==> src/rtl/bram_ctrl_pkg.sv <==
// bram_ctrl_pkg
//   Shared types for the block-RAM port controller.
//   ctrl_state_t : controller mode, either zero-filling the RAM (CLEAR)
//                  or serving client requests (RUN).
package bram_ctrl_pkg;

  typedef enum logic {
    CLEAR = 1'b0,
    RUN   = 1'b1
  } ctrl_state_t;

  // Response buffer capacity; the credit check in the top level keeps
  // requests-in-progress at or below this.
  localparam int unsigned RspSlots = 2;

endpackage

==> src/rtl/bram_port_ctrl_resp_fifo2.sv <==
// resp_fifo2
//   Two-entry synchronous FIFO holding read data on its way back to the
//   client. Data leaves in the order it was pushed.
// Ports
//   clk     in   clock
//   rst     in   synchronous active-high reset, empties the FIFO
//   push_i  in   write data_i at the end of this cycle
//   data_i  in   data to push
//   pop_i   in   drop the head entry at the end of this cycle
//   occ_o   out  number of entries held (0..2)
//   head_o  out  oldest entry; meaningless while occ_o == 0
module resp_fifo2 #(
  parameter int Width = 36
) (
  input  logic             clk,
  input  logic             rst,
  input  logic             push_i,
  input  logic [Width-1:0] data_i,
  input  logic             pop_i,
  output logic [1:0]       occ_o,
  output logic [Width-1:0] head_o
);

  logic [Width-1:0] mem_q [2];
  logic             wrPtr_q;
  logic             rdPtr_q;
  logic [1:0]       occ_q;
  logic [1:0]       occ_d;

  // Occupancy bookkeeping; a simultaneous push and pop leaves it unchanged.
  always_comb begin
    occ_d = occ_q;
    case ({push_i, pop_i})
      2'b10:   occ_d = occ_q + 2'd1;
      2'b01:   occ_d = occ_q - 2'd1;
      default: occ_d = occ_q;
    endcase
  end

  // Pointer and occupancy registers.
  always_ff @(posedge clk) begin
    if (rst) begin
      wrPtr_q <= 1'b0;
      rdPtr_q <= 1'b0;
      occ_q   <= 2'd0;
    end else begin
      if (push_i) wrPtr_q <= ~wrPtr_q;
      if (pop_i)  rdPtr_q <= ~rdPtr_q;
      occ_q <= occ_d;
    end
  end

  // Storage needs no reset: an entry is only read after it has been written.
  always_ff @(posedge clk) begin
    if (push_i) mem_q[wrPtr_q] <= data_i;
  end

  assign occ_o  = occ_q;
  assign head_o = mem_q[rdPtr_q];

endmodule

==> src/rtl/bram_port_ctrl.sv <==
// bram_port_ctrl
//   Initiator-side controller for one single-port, read-first block RAM
//   with one cycle of read latency. Client reads and writes arrive over a
//   valid/ready channel; read data returns in order through a 2-entry
//   buffer. After reset, or on clr_start, the whole RAM is zero-filled.
// Ports
//   clk, rst              clock, synchronous active-high reset
//   req_valid/req_ready   request handshake
//   req_wen               1 = write, 0 = read
//   req_addr, req_wdata   request address and write data
//   rsp_valid/rsp_ready   response handshake
//   rsp_rdata             head of the response buffer
//   clr_start             one-cycle pulse requesting a zero-fill
//   busy                  high while a zero-fill is in progress
//   bram_en/wen/addr/din  RAM command
//   bram_dout             RAM read data, one cycle after a read enable
module bram_port_ctrl
  import bram_ctrl_pkg::*;
#(
  parameter  int Depth = 512,
  parameter  int Width = 36,
  localparam int AW    = $clog2(Depth)
) (
  input  logic             clk,
  input  logic             rst,
  input  logic             req_valid,
  output logic             req_ready,
  input  logic             req_wen,
  input  logic [AW-1:0]    req_addr,
  input  logic [Width-1:0] req_wdata,
  output logic             rsp_valid,
  input  logic             rsp_ready,
  output logic [Width-1:0] rsp_rdata,
  input  logic             clr_start,
  output logic             busy,
  output logic             bram_en,
  output logic             bram_wen,
  output logic [AW-1:0]    bram_addr,
  output logic [Width-1:0] bram_din,
  input  logic [Width-1:0] bram_dout
);

  ctrl_state_t      state_q, state_d;
  logic [AW-1:0]    clrAddr_q, clrAddr_d;
  logic             inflight_q, inflight_d;
  logic [1:0]       occ;
  logic [Width-1:0] fifoHead;
  logic             accept;
  logic             pop;
  logic [2:0]       slotsUsed;

  // Next-state logic. CLEAR walks every address once; clr_start only
  // matters in RUN so a second pulse cannot restart a clear in progress.
  always_comb begin
    state_d   = state_q;
    clrAddr_d = clrAddr_q;
    case (state_q)
      CLEAR: begin
        clrAddr_d = clrAddr_q + AW'(1);
        if (clrAddr_q == AW'(Depth - 1)) begin
          state_d   = RUN;
          clrAddr_d = '0;
        end
      end
      RUN: begin
        if (clr_start) begin
          state_d   = CLEAR;
          clrAddr_d = '0;
        end
      end
      default: begin
        state_d   = CLEAR;
        clrAddr_d = '0;
      end
    endcase
  end

  always_ff @(posedge clk) begin
    if (rst) begin
      state_q    <= CLEAR;
      clrAddr_q  <= '0;
      inflight_q <= 1'b0;
    end else begin
      state_q    <= state_d;
      clrAddr_q  <= clrAddr_d;
      inflight_q <= inflight_d;
    end
  end

  // Response outputs are forced low during reset so a stale buffer is never
  // presented while the FIFO is being emptied.
  assign rsp_valid = !rst && (occ != 2'd0);
  assign pop       = rsp_valid && rsp_ready;
  assign busy      = rst || (state_q == CLEAR);

  // Credit check: buffered entries plus the read currently in the RAM pipe,
  // less the entry leaving this cycle, must leave room for one more. The
  // check ignores req_wen so writes and reads see the same ready.
  assign slotsUsed = {1'b0, occ} + {2'b00, inflight_q} - {2'b00, pop};
  assign req_ready = !rst && (state_q == RUN) && !clr_start
                     && (slotsUsed < 3'(RspSlots));
  assign accept    = req_valid && req_ready;

  // A read issued this cycle has its data on bram_dout next cycle.
  assign inflight_d = accept && !req_wen;

  // RAM command mux: clear writes take priority, otherwise the accepted
  // request passes straight through.
  always_comb begin
    bram_en   = 1'b0;
    bram_wen  = 1'b0;
    bram_addr = req_addr;
    bram_din  = req_wdata;
    if (!rst) begin
      if (state_q == CLEAR) begin
        bram_en   = 1'b1;
        bram_wen  = 1'b1;
        bram_addr = clrAddr_q;
        bram_din  = '0;
      end else if (accept) begin
        bram_en  = 1'b1;
        bram_wen = req_wen;
      end
    end
  end

  // Capture runs independently of state so a read issued just before a
  // clear still lands in the buffer.
  resp_fifo2 #(
    .Width(Width)
  ) uRespFifo (
    .clk   (clk),
    .rst   (rst),
    .push_i(inflight_q),
    .data_i(bram_dout),
    .pop_i (pop),
    .occ_o (occ),
    .head_o(fifoHead)
  );

  assign rsp_rdata = fifoHead;

endmodule

==> config.mk <==
export PLATFORM = asap7
export DESIGN_NAME = bram_port_ctrl
export DESIGN_NICKNAME = d
export VERILOG_FILES = /design/src/rtl/bram_ctrl_pkg.sv /design/src/rtl/bram_port_ctrl_resp_fifo2.sv /design/src/rtl/bram_port_ctrl.sv
export SDC_FILE = /design/constraint.sdc
export NUM_CORES = 1
export LEC_CHECK = 0
export ABC_AREA = 1
export ABC_CLOCK_PERIOD_IN_PS = 185
export BUFFER_PORTS_ARGS = -buffer_cell BUFx2_ASAP7_75t_R
export CAP_MARGIN = 20
export CORE_ASPECT_RATIO = 0.75
export CORE_MARGIN = 3
export CORE_UTILIZATION = 45
export CORNER = BC
export DETAILED_ROUTE_END_ITERATION = 6
export PLACE_DENSITY = 0.75
export SYNTH_ARGS = -nofsm -noshare
export SYNTH_HDL_FRONTEND = slang
export SYNTH_SLANG_ARGS = --single-unit
==> constraint.sdc <==
# times in ps, capacitances in fF
create_clock -name clk -period 185 [get_ports clk]
set_input_delay 27.75 -clock clk [delete_from_list [all_inputs] [get_ports clk]]
set_output_delay 27.75 -clock clk [all_outputs]
set_load 1 [all_outputs]
==> results summary, run 1 <==
The final-report setup violation count is 84. The initial utilization of the core area, before any placement, comes to 0.470. Final hold analysis gives a worst-case slack of -0.0202 ps.

The total power divided by cell area is 14,700 mW/mm². The placeable core area came out at 131 µm². The number of distinct library cells after synthesis came out at 23. The cell area after synthesis came out at roughly 61 µm². The final routed DRC violation total came out at 0. The core occupancy in the finished layout is 0.707.

The number of detailed-route iterations in the first pass came out at 4. Among all flip-flop cells after synthesis, the most frequent one is DFFHQNx1. The number of routed nets with antenna violations is 0. Clock-pin slew was measured on the worst setup and hold paths at 22 ps. In the post-route analysis, the smallest setup slack over all paths is -42.6 ps. Of the total power, the share spent switching nets is 0.239. The cell row count came out at 36.

The number of diodes came out at 0. The worst max-slew margin expressed relative to the limit came out at 0.808. The die is 19.5 µm wide. The global-route usage over all layers came out at 0.0711. The register bit count reported by yosys is 88.

The total number of clock tree sinks is 88. The pin slew with the least headroom to its limit is about 62 ps. DFFHQNx1 takes more of the synthesized area than any other cell. The number of maximum-capacitance violations is 0. The peak clock frequency supported by timing is 4.39 GHz.

The share of total power dissipated in sequential elements is 0.527. The via count of the first global-routing pass is 5,296. The root buffer cell is BUFx4.

Between clock sinks in the finished design, the worst skew comes to slightly below 4 ps. The switching power summed over all nets came out at 0.324 mW. The share of the synthesized area in the top cell type came out at 0.418. The clock latency at the later pin of the worst-skew pair is 49 ps.

The area of the die is ~310 µm². VDD sags by at most 0.00647 V. The highest net fanout along the worst path is 3. The instance area after placement came out at between 70 and 80 µm². The count of mapped cells out of synthesis came out at 512.

The total nets after synthesis is 599. The CTS buffer count came out at 9. The global placement routability congestion is roughly 0.55. The internal power of the cells is 1.03 mW. Yosys instantiated no cell more often than AO21x1.

The vertical die dimension is 16.1 µm. The slowest stage cell on the critical path is DFFHQNx1. For this run, the number of Yosys warnings is 1. The number of hold violations in the final report is 1.

Compared with the post-synthesis result, the final layout area differs by 50.4%. Setup repair after global routing could not meet its margin everywhere. At the end of the flow, the number of nets in the layout was between 800 and 900.

The data required time at the worst endpoint is around 160 ps. The max-slew violation count came out at 0. The share of power burned in the clock network came out at 0.324. The data arrival time of the critical path came out at 200 ps. The critical path endpoint category is an output port. The checks that failed: negative hold slack, negative setup slack. The overall overflow remaining after global route came out at 0. The pin count of the biggest net entering global routing is 34. Ranked by instance count, the synthesized netlist is headed by AO21x1, DFFHQNx1, NOR2x1.

Summed over all layers, the routed wires come to 1980 µm. The total number of vias came out at roughly 5,400. In this run the worst hold path is classified as in2reg. The signal on the critical path passes through AOI21x1 > NAND2x2 > AND2x2 > OAI21x1 > AND2x4 > NAND2x2 > OAI21x1 > BUFx3. In the synthesized netlist the async set-or-reset flop fraction comes to 0. The first global-routing pass estimated roughly 2800 µm of wire. In this run, the number of DRC markers left after iteration 0 of detailed routing was slightly above 90. TritonCTS built the clock tree. The leakage power is 72.0 nW. During placement, the flow inserted port buffers numbering between 150 and 200. The time the worst path needs with I/O delays and setup came out at 228 ps. Dividing the detail-routed via count by the number of cells gives 6.61. The logic gate share of total power is 0.149. By area the synthesized netlist is led by DFFHQNx1, AO21x1, NOR2x1. The clock passes through at most 2 buffers. In the final layout, the share of cells above drive strength 1 is 0.489. The sequential cell area fraction in the yosys report came out at 0.418. The average footprint of a synthesized cell is 0.120 µm². The total half-perimeter wirelength after legalization and detailed placement is 1410 µm. The portion of the clock cycle consumed by the worst path in the final layout came out at 1.23. The average wire length per cell after detail routing is 2.42 µm. The clock tree synthesis step divided the H-tree into 3 levels. The largest incremental delay on the critical path is approximately 46 ps. The flow ran to the end, but the final reports show violations. The worst setup path is launched from a flip-flop. For this design the top-level I/O count stands at 173.

The worst setup path is of the reg2out kind. The finished cells cover a little over 90 µm².
==> path summary, 6_finish.rpt <==
kind	startpoint	end	slack, ps	depth (start not counted)
min reg2reg	uRespFifo.rdPtr_q$_SDFFE_PP0P_	uRespFifo.rdPtr_q$_SDFFE_PP0P_	43	1
max	uRespFifo.occ_o[0]$_SDFFE_PP0P_	bram_wen	-43	8
max reg2reg	uRespFifo.occ_o[0]$_SDFFE_PP0P_	uRespFifo.occ_o[0]$_SDFFE_PP0P_	6	9
min	rst	uRespFifo.occ_o[1]$_SDFFE_PP0P_	-0.02	3
==> sequential cells by signal, summed over array words and instances, names as in the netlist, named ones only <==
name,count
uRespFifo.mem_q,72
uRespFifo.wrPtr_q,1
clrAddr_q,9
inflight_q,1
state_q,1
uRespFifo.occ_o,2
uRespFifo.rdPtr_q,1
==> worst max-delay path, delay by kind of cell, from the launching register on <==
family,cells,cell delay (ps)
buffers and inverters,1,13
AO/OA/AOI/OAI,3,37
AND/OR/NAND/NOR,4,54
flip-flops,1,46
==> routing by layer <==
metal	vias up	GRT usage	wire length, µm
M1	2120	-	-
M2	2781	0.123	591
M5	0	0.0485	262
M4	150	0.0381	216
M7	-	0	0
M6	0	0	0
M3	375	0.141	914
==> layout make-up <==
cell class	count	area, µm²
Clock buffer	12	1.34
Clock inverter	4	0.321
Fill cell	625	38.3
Inverter	54	2.46
Timing Repair Buffer	254	25.3
Multi-Input combinational cell	337	35.2
Tap cell	72	2.10
Sequential cell	88	25.7
==> layout by cell type (no fill, tap or decap), types with 2 or more instances in the layout <==
cell type | Yosys | routed
NAND3x1 | 3 | 3
AO22x1 | 2 | 2
AOI21x1 | 6 | 6
BUFx6f | 1 | 47
AO21x1 | 120 | 120
INVx2 | 2 | 3
INVx1 | 52 | 50
AND3x1 | 45 | 45
OA21x2 | 5 | 5
BUFx2 | 32 | 131
OA211x2 | 3 | 3
INVx5 | 0 | 2
AOI211x1 | 2 | 2
BUFx4 | 0 | 9
BUFx12f | 0 | 11
AND2x2 | 41 | 4
BUFx3 | 0 | 64
NAND2x1 | 12 | 11
BUFx4f | 0 | 2
NOR2x1 | 85 | 49
NOR2x2 | 0 | 36
OAI21x1 | 6 | 6
AND2x4 | 1 | 38
INVx3 | 0 | 3
NAND2x2 | 2 | 3
DFFHQNx1 | 88 | 87
==> what timing repair did <==
| item | in CTS | in global routing |
|---|---|---|
| setup endpoints to repair | 84 | 84 |
| endpoints found under the hold margin | 37 | 0 |
| pin swaps | 4 | 14 |
| hold buffers | 38 | 0 |
| resized for setup | 113 | 126 |
| setup buffers | 6 | 4 |
| gates cloned | 8 | 4 |
==> through the flow <==
| step | setup WS, ps | TNS [ps] | hold slack [ps] | power [mW] | cells |
|---|---|---|---|---|---|
| finish | -42.6 | -1817 | -0.0202 | 1.36 | 821 |
| floorplan | 4.34 | 0 | 24.2 | 0.788 | 512 |
| detailed placement | 3.97 | 0 | 39.2 | 0.866 | 746 |
| global route | -51.4 | -2331 | 0.307 | 1.39 | 821 |
| CTS | -46.9 | -1484 | 0.461 | 1.31 | 814 |
| global placement | 8.64 | 0 | 39.3 | 0.865 | 746 |
==> power groups by stage <==
stage / clock [mW] / sequential, mW / combinational [mW]
floorplan: 0 / 0.744 / 0.0442
global placement: 0 / 0.744 / 0.121
detailed placement: 0 / 0.744 / 0.122
CTS: 0.443 / 0.716 / 0.156
global route: 0.464 / 0.715 / 0.209
finish: 0.439 / 0.715 / 0.201
==> logic make-up after synthesis <==
group,synth area share
AND/OR/NAND/NOR,0.278
AO/OA/AOI/OAI,0.222
flip-flops,0.418
buffers and inverters,0.0793
XOR/XNOR,0.00261
(Power assumes the default switching activity.)
==> run 2: changes to the inputs <==
SKIP_CTS_REPAIR_TIMING = 1   (was default)
==> run 2 against run 1 <==
- sequential power hardly changed
- final area is 1.7% lower
- clock power hardly changed
- final cell count is 1.1% higher
- critical path type unchanged
- the flow finishes with violations (negative setup slack)
- utilization is 1.2 points lower
- first-iteration DRC count is 7.5% higher
- fmax is 0.35% lower
- via count is 0.13% lower
- die area stayed put
- wire length is 0.15% lower
- combinational power is 7% lower
==> results summary, run 2 (same netlist as run 1, synthesis figures left out) <==
The max-slew violation count came to 0 (unchanged). The die span in x is 19.5 µm (unchanged). The share of final-layout standard cells stronger than drive strength 1 came out at 0.471 (was 0.489).

The final routed DRC violation total was 0 (unchanged). The data required time at the worst endpoint came to 157 ps (about the same). The data arrival time of the critical path is 201 ps (was 200 ps). Setup repair after global routing missed its margin: true (unchanged). The number of levels in the clock H-tree is 3 (unchanged). The I/O pin count came to 173 (unchanged). The footprint of the flip-flops and latches is 25.7 µm² (unchanged). The portion of the clock cycle consumed by the worst path in the final layout is 1.23 (about the same).

The number of non-filler instances in the completed layout is 830 (was 821). The largest incremental delay on the critical path is 46 ps (about the same). The average wire length per cell after detail routing is 2.39 µm (was 2.42 µm). The reg2reg setup slack came to 18 ps (was 6 ps). The largest register by flop count is uRespFifo.mem_q (unchanged). The number of flip-flops under the largest register name is 72 (unchanged). The total number of vias came out at 5,419 (was 5,426). The startpoint kind of the worst setup timing path is a flip-flop (unchanged).

The length of routed wiring on M2 is 611 µm (was 591 µm). Most frequent cells in the layout: BUFx2, AO21x1, DFFHQNx1, BUFx3, NOR2x1 (was BUFx2, AO21x1, DFFHQNx1, BUFx3, INVx1). The root buffer cell was BUFx4 (unchanged). The most common cell after layout, fill and taps aside is BUFx2 (unchanged). The worst max-slew margin expressed relative to the limit came out at 0.824 (was 0.808). The clock tree from TritonCTS is done (unchanged). The number of nets in the layout is 840 (was 831). The number of DRC violations after detailed-routing iteration 0 came out at 100 (was 93). The number of instances on the worst hold path is 3 (unchanged). The buffer levels on the longest clock path is 2 (unchanged). The multi-input combinational cell area was 33.4 µm² (was 35.2 µm²). The post-CTS clock slew at the launch and capture registers of the worst setup and hold paths came out at 22 ps (about the same). The global placement routability congestion is 0.550 (unchanged). The first-pass GRT wire length was 2630 µm (was 2850 µm). The pin count of the biggest net entering global routing is 50 (was 34).

The area of the die is 314 µm² (unchanged). Worst-path cell chain: AOI21x1 > NAND2x2 > AND2x2 > OAI21x1 > AND2x4 > NAND2x2 > OAI21x1 > BUFx3 (unchanged). The total power divided by cell area is 14,800 mW/mm² (was 14,700 mW/mm²).

The worst-case reg-to-reg path depth is 9 (unchanged). The starting utilization of the core area came to 0.470 (unchanged). The CTS buffer count is 9 (unchanged).

The clock latency at the later pin of the worst-skew pair is 49 ps (about the same). The number of maximum-capacitance violations is 0 (unchanged). The peak clock frequency supported by timing came out at 4.38 GHz (was 4.39 GHz). The vertical die dimension is 16.1 µm (unchanged).

The launch point of the worst reg-to-reg path is uRespFifo.occ_o[0]$_SDFFE_PP0P_ (unchanged). The pre-CTS setup slack is 3.97 ps (unchanged). The total half-perimeter wirelength after legalization and detailed placement came out at 1410 µm (unchanged). The via count of the first global-routing pass is 4,870 (was 5,296). The number of hold violations in the final report was 0 (was 1). The number of input and output port buffers inserted is 172 (unchanged). The class of the tightest hold or removal check is in2reg (unchanged). The worst-case setup margin in the final layout came out at -43.4 ps (was -42.6 ps). The wire length on M4 is 219 µm (was 216 µm). The highest net fanout along the worst path is 3 (unchanged). The leakage power was 71.9 nW (was 72.0 nW). The time the worst path needs with I/O delays and setup is 228 ps (about the same).

The critical path endpoint category is an output port (unchanged). The wire length reported by the detailed router is 1980 µm (about the same). The overall overflow remaining after global route came out at 0 (unchanged). The layout filler cell count is 634 (was 625). The highest ir drop seen on vdd came out at 0.00652 V (was 0.00647 V). The wire length on M3 is 904 µm (was 914 µm). The cell count after placement came to 746 (unchanged).

The final-report setup violation count is 84 (unchanged). The layout-stage area growth over the synthesis result came out at 47.8% (was 50.4%). The finished layout cell area is 90.8 µm² (was 92.4 µm²). The worst min-delay path startpoint is rst (unchanged). The kind of critical path is reg2out (unchanged). The endpoint with the worst hold slack is uRespFifo.occ_o[1]$_SDFFE_PP0P_ (unchanged). The post-detailed-route via-to-cell ratio is 6.53 (was 6.61).

The placeable core area came to 131 µm² (unchanged). The instance area after placement is 76.0 µm² (unchanged). Result of the run: finished, violations left (unchanged).

Violations in the final reports: negative setup slack (was negative hold slack, negative setup slack). The pin slew with the least headroom to its limit is 56.3 ps (was 61.6 ps). The number of diodes is 0 (unchanged).

The final clock skew is 3.70 ps (was 3.86 ps). The number of detailed-route iterations in the first pass came to 4 (unchanged). The cell row count is 36 (unchanged). The global-route usage over all layers is 0.0656 (was 0.0711). The slowest stage cell on the critical path is DFFHQNx1 (unchanged). The total number of clock tree sinks came out at 88 (unchanged). The worst flop-to-flop path endpoint was inflight_q$_SDFF_PP0_ (was uRespFifo.occ_o[0]$_SDFFE_PP0P_).

The number of routed nets with antenna violations is 0 (unchanged).
==> run 2: cell count changes in the layout (fill, tap and decap cells not counted), sizes merged <==
| cell | previous run | this run |
|---|---|---|
| BUF | 266 | 275 |
==> run 2: where the power goes <==
part	internal (mW)	switching, mW	total [mW]
clock network	0.186	0.254	0.440
registers	0.714	0.00165	0.715
logic	0.121	0.0641	0.186
==> run 2: layout make-up <==
type,instances,share of cell area
Timing Repair Buffer,263,0.281
Inverter,54,0.0268
Multi-Input combinational cell,337,0.368
Sequential cell,88,0.283
Clock buffer,12,0.0148
Clock inverter,4,0.00353
Tap cell,72,0.0231
==> run 2: per-stage QoR <==
stage	total power, mW	setup TNS (ps)	hold slack (ps)	utilization
after CTS	1.28	-2110	-13.9	0.594
after detailed placement	0.866	0	39.2	0.581
after global routing	1.37	-2801	0.307	0.695
after global placement	0.865	0	39.3	0.581
after floorplan	0.788	0	24.2	-
final	1.34	-2277	0.754	0.695
==> run 2: critical path, delay by kind of cell (launching register included) <==
kind / cells / cell delay [ps]
AO/OA/AOI/OAI: 3 / 37
buffers and inverters: 1 / 14
AND/OR/NAND/NOR: 4 / 55
flip-flops: 1 / 46
==> run 2: layer usage <==
metal  part of all wire  global-route usage  vias up
M1                    -                   -     2138
M2                 0.31               0.112     2764
M3                 0.46               0.126      375
M4                 0.11              0.0396      142
M5                 0.12              0.0461        0
M6                    0                   0        0
M7                    0                   0        -
==> run 2: how the worst max path moves through the flow <==
stage / to / slack (ps) / start / cells past startpoint
after floorplan: bram_din[27] / 4 / state_q$_SDFF_PP0_ / 5
after global placement: bram_wen / 9 / rst / 10
after detailed placement: bram_wen / 4 / uRespFifo.occ_o[0]$_SDFFE_PP0P_ / 9
after CTS: bram_wen / -50 / uRespFifo.occ_o[0]$_SDFFE_PP0P_ / 9
after global routing: bram_wen / -52 / uRespFifo.occ_o[0]$_SDFFE_PP0P_ / 8
final: bram_wen / -43 / uRespFifo.occ_o[0]$_SDFFE_PP0P_ / 8
==> run 3: changes to the inputs <==
CORE_MARGIN = 1   (was 3)
CORE_UTILIZATION = 46   (was 45)
CTS_BUF_LIST = BUFx4_ASAP7_75t_R BUFx8_ASAP7_75t_R BUFx16f_ASAP7_75t_R   (was default)
PLACE_DENSITY = 0.77   (was 0.75)
==> run 3 against run 2 <==
- the flow still finishes with violations (negative setup slack)
- wire length down 22%
- die area down 41%
- global-route usage up 2.5 points
- count of clock-buffer cells in the layout down 1
- sequential share of layout area down 0.11 points
- sequential cell count unchanged
- non-clock buffer count unchanged
- sequential power about the same
==> results summary, run 3 (same netlist as run 1, synthesis figures left out) <==
Result of the run: finished, violations left (unchanged). Violations in the final reports: negative setup slack (unchanged). The total power divided by cell area is 15,600 mW/mm² (was 14,800 mW/mm²). The most common cell after layout, fill and taps aside is BUFx2 (unchanged).

The core occupancy in the finished layout is 0.706 (was 0.695). The proportion of power drawn by flip-flops and latches is 0.503 (was 0.534). The total number of clock tree sinks is 88 (unchanged).

The multi-input combinational cell area is 33.9 µm² (was 33.4 µm²). The clock tree from TritonCTS is done (unchanged). The root buffer cell is BUFx4 (unchanged). The internal power of the cells is 1.07 mW (was 1.02 mW). The number of flip-flops under the largest register name is 72 (unchanged). Most frequent cells in the layout: BUFx2, AO21x1, DFFHQNx1, NOR2x1, BUFx3 (was BUFx2, AO21x1, DFFHQNx1, BUFx3, NOR2x1). The kind of cell with the highest combined delay on the critical path is buffers and inverters (was simple AND/OR/NAND/NOR gates). The wire length on M3 is 664 µm (was 904 µm).

The worst max-slew margin expressed relative to the limit is 0.777 (was 0.824). The slowest stage cell on the critical path is DFFHQNx1 (unchanged). The number of diodes is 0 (unchanged). The time the worst path needs with I/O delays and setup is 232 ps (was 228 ps).

The share of power burned in the clock network is 0.361 (was 0.328). The number of DRC violations after detailed-routing iteration 0 was 126 (was 100). The total number of vias is 5,237 (was 5,419). The average wire length per cell after detail routing was 1.85 µm (was 2.39 µm). The footprint of the flip-flops and latches was 25.7 µm² (unchanged).

The buffer levels on the longest clock path came out at 2 (unchanged). The CTS buffer count came out at 9 (unchanged). The wire length reported by the detailed router was 1540 µm (was 1980 µm).

The clock latency at the later pin of the worst-skew pair is 49 ps (about the same). The area of the die was 184 µm² (was 314 µm²). The die span in x is 15.3 µm (was 19.5 µm). The cell row count is 36 (unchanged).

Setup repair after global routing missed its margin: true (unchanged). The total half-perimeter wirelength after legalization and detailed placement came out at 1020 µm (was 1410 µm). The peak clock frequency supported by timing came out at 4.32 GHz (was 4.38 GHz). The length of routed wiring on M2 is 554 µm (was 611 µm). The number of detailed-route iterations in the first pass came out at 4 (unchanged). The layout filler cell count is 599 (was 634). The net switching fraction of the power is 0.243 (was 0.239). The highest net fanout along the worst path came out at 8 (was 3).

The final routed DRC violation total came out at 0 (unchanged). Worst-path cell chain: INVx2 > BUFx6f > NOR2x2 > INVx4 > BUFx3 > BUFx6f > AND2x4 > BUFx6f (was AOI21x1 > NAND2x2 > AND2x2 > OAI21x1 > AND2x4 > NAND2x2 > OAI21x1 > BUFx3). The max-slew violation count came out at 0 (unchanged). The post-detailed-route via-to-cell ratio is 6.30 (was 6.53). The post-CTS clock slew at the launch and capture registers of the worst setup and hold paths came to 23 ps (was 22 ps). The overall overflow remaining after global route came to 0 (unchanged). The number of non-filler instances in the completed layout is 831 (was 830).

The starting utilization of the core area is 0.476 (was 0.470). The critical path buffer and inverter count was 6 (was 1). The first-pass GRT wire length is 2200 µm (was 2630 µm). The final-report setup violation count is 84 (unchanged). The uppermost layer routed was M5 (unchanged).

The most numerous cell type found on the critical path is BUFx6f. The class of the tightest hold or removal check is in2reg (unchanged). The wire length on M4 is 266 µm (was 219 µm). The number of maximum-capacitance violations is 0 (unchanged). The number of levels in the clock H-tree is 3 (unchanged). The number of input and output port buffers inserted came out at 172 (unchanged).

The total power of the final layout came out at 1.42 mW (was 1.34 mW). The largest incremental delay on the critical path is 44 ps (was 46 ps). The via count of the first global-routing pass is 4,818 (was 4,870). The I/O pin count came out at 173 (unchanged). The leakage power came out at 70.0 nW (was 71.9 nW). The critical path endpoint category is an output port (unchanged).

The worst-case setup margin in the final layout is -46.6 ps (was -43.4 ps). The vertical die dimension is 12.0 µm (was 16.1 µm). The data arrival time of the critical path came out at 204 ps (was 201 ps). The placeable core area is 129 µm² (was 131 µm²).

The post-route setup TNS came out at -2565 ps (was -2277 ps). The kind of critical path is reg2out (unchanged). The layout-stage area growth over the synthesis result came out at 48.4% (was 47.8%).

The pin slew with the least headroom to its limit is 71.4 ps (was 56.3 ps). The pin count of the biggest net entering global routing came to 28 (was 50). The switching power summed over all nets came out at 0.345 mW (was 0.320 mW). The number of hold violations in the final report came to 0 (unchanged). The pre-CTS setup slack is 7.82 ps (was 3.97 ps). The number of nets in the layout was 841 (was 840).

The data required time at the worst endpoint came out at 157 ps (about the same). The highest ir drop seen on vdd is 0.00588 V (was 0.00652 V). The portion of the clock cycle consumed by the worst path in the final layout is 1.25 (was 1.23). The share of final-layout standard cells stronger than drive strength 1 came out at 0.477 (was 0.471).

The global placement routability congestion came to 0.635 (was 0.550). The number of routed nets with antenna violations came to 0 (unchanged). The largest register by flop count is uRespFifo.mem_q (unchanged). The final clock skew is 3.15 ps (was 3.70 ps). The global-route usage over all layers is 0.0905 (was 0.0656). The logic gate share of total power was 0.135 (was 0.138). The cell count after placement came out at 752 (was 746). The startpoint kind of the worst setup timing path is a flip-flop (unchanged).
[run 3: cell types whose count changed in the layout (fill, tap and decap cells not counted), sizes merged]
cell | before | now
BUF | 275 | 274
CKINVDC | 0 | 1
INV | 58 | 59
[run 3: routing by layer]
layer,vias up,GRT usage
M7,-,0
M2,2648,0.197
M6,0,0
M1,2140,-
M4,64,0.0746
M5,0,0.0249
M3,385,0.155
[run 3: worst register-to-register path, stage by stage (launching register included)]
cell and delay, ps:
DFFHQNx1 48, NOR2x1 16, NAND3x1 23, NOR3x1 23, NAND3x1 24, NOR2x1 13
AO21x1 18
[run 3: final timing paths]
check / from / end / slack, ps / cells past startpoint
setup / recovery: state_q$_SDFF_PP0_ / bram_din[15] / -47 / 8
setup reg to reg: clrAddr_q[1]$_SDFFE_PP0P_ / state_q$_SDFF_PP0_ / 20 / 6
hold / removal: bram_dout[26] / uRespFifo.mem_q[1][26]$_DFFE_PP_ / 2 / 3
hold reg to reg: uRespFifo.rdPtr_q$_SDFFE_PP0P_ / uRespFifo.rdPtr_q$_SDFFE_PP0P_ / 43 / 1
[run 3: final cells by class]
| cell class | count | area share |
|---|---|---|
| Timing Repair inverter | 1 | 0.000640 |
| Tap cell | 72 | 0.0230 |
| Inverter | 54 | 0.0270 |
| Multi-Input combinational cell | 337 | 0.372 |
| Clock inverter | 5 | 0.00784 |
| Clock buffer | 11 | 0.0171 |
| Sequential cell | 88 | 0.282 |
| Timing Repair Buffer | 263 | 0.271 |
[run 3: power groups by stage]
stage | Clock (mW) | Combinational, mW | Sequential (mW)
after floorplan | 0 | 0.0442 | 0.744
after global placement | 0 | 0.120 | 0.744
after detailed placement | 0 | 0.120 | 0.744
after CTS | 0.519 | 0.121 | 0.715
after global routing | 0.541 | 0.199 | 0.715
final | 0.513 | 0.192 | 0.715
[run 3: metrics by stage]
stage               cell area [µm²]  hold slack [ps]
floorplan                      61.5             24.2
global placement               76.5             38.5
detailed placement             76.5             38.7
CTS                            78.8            -16.1
global route                   91.2            0.151
finish                         91.2             2.20
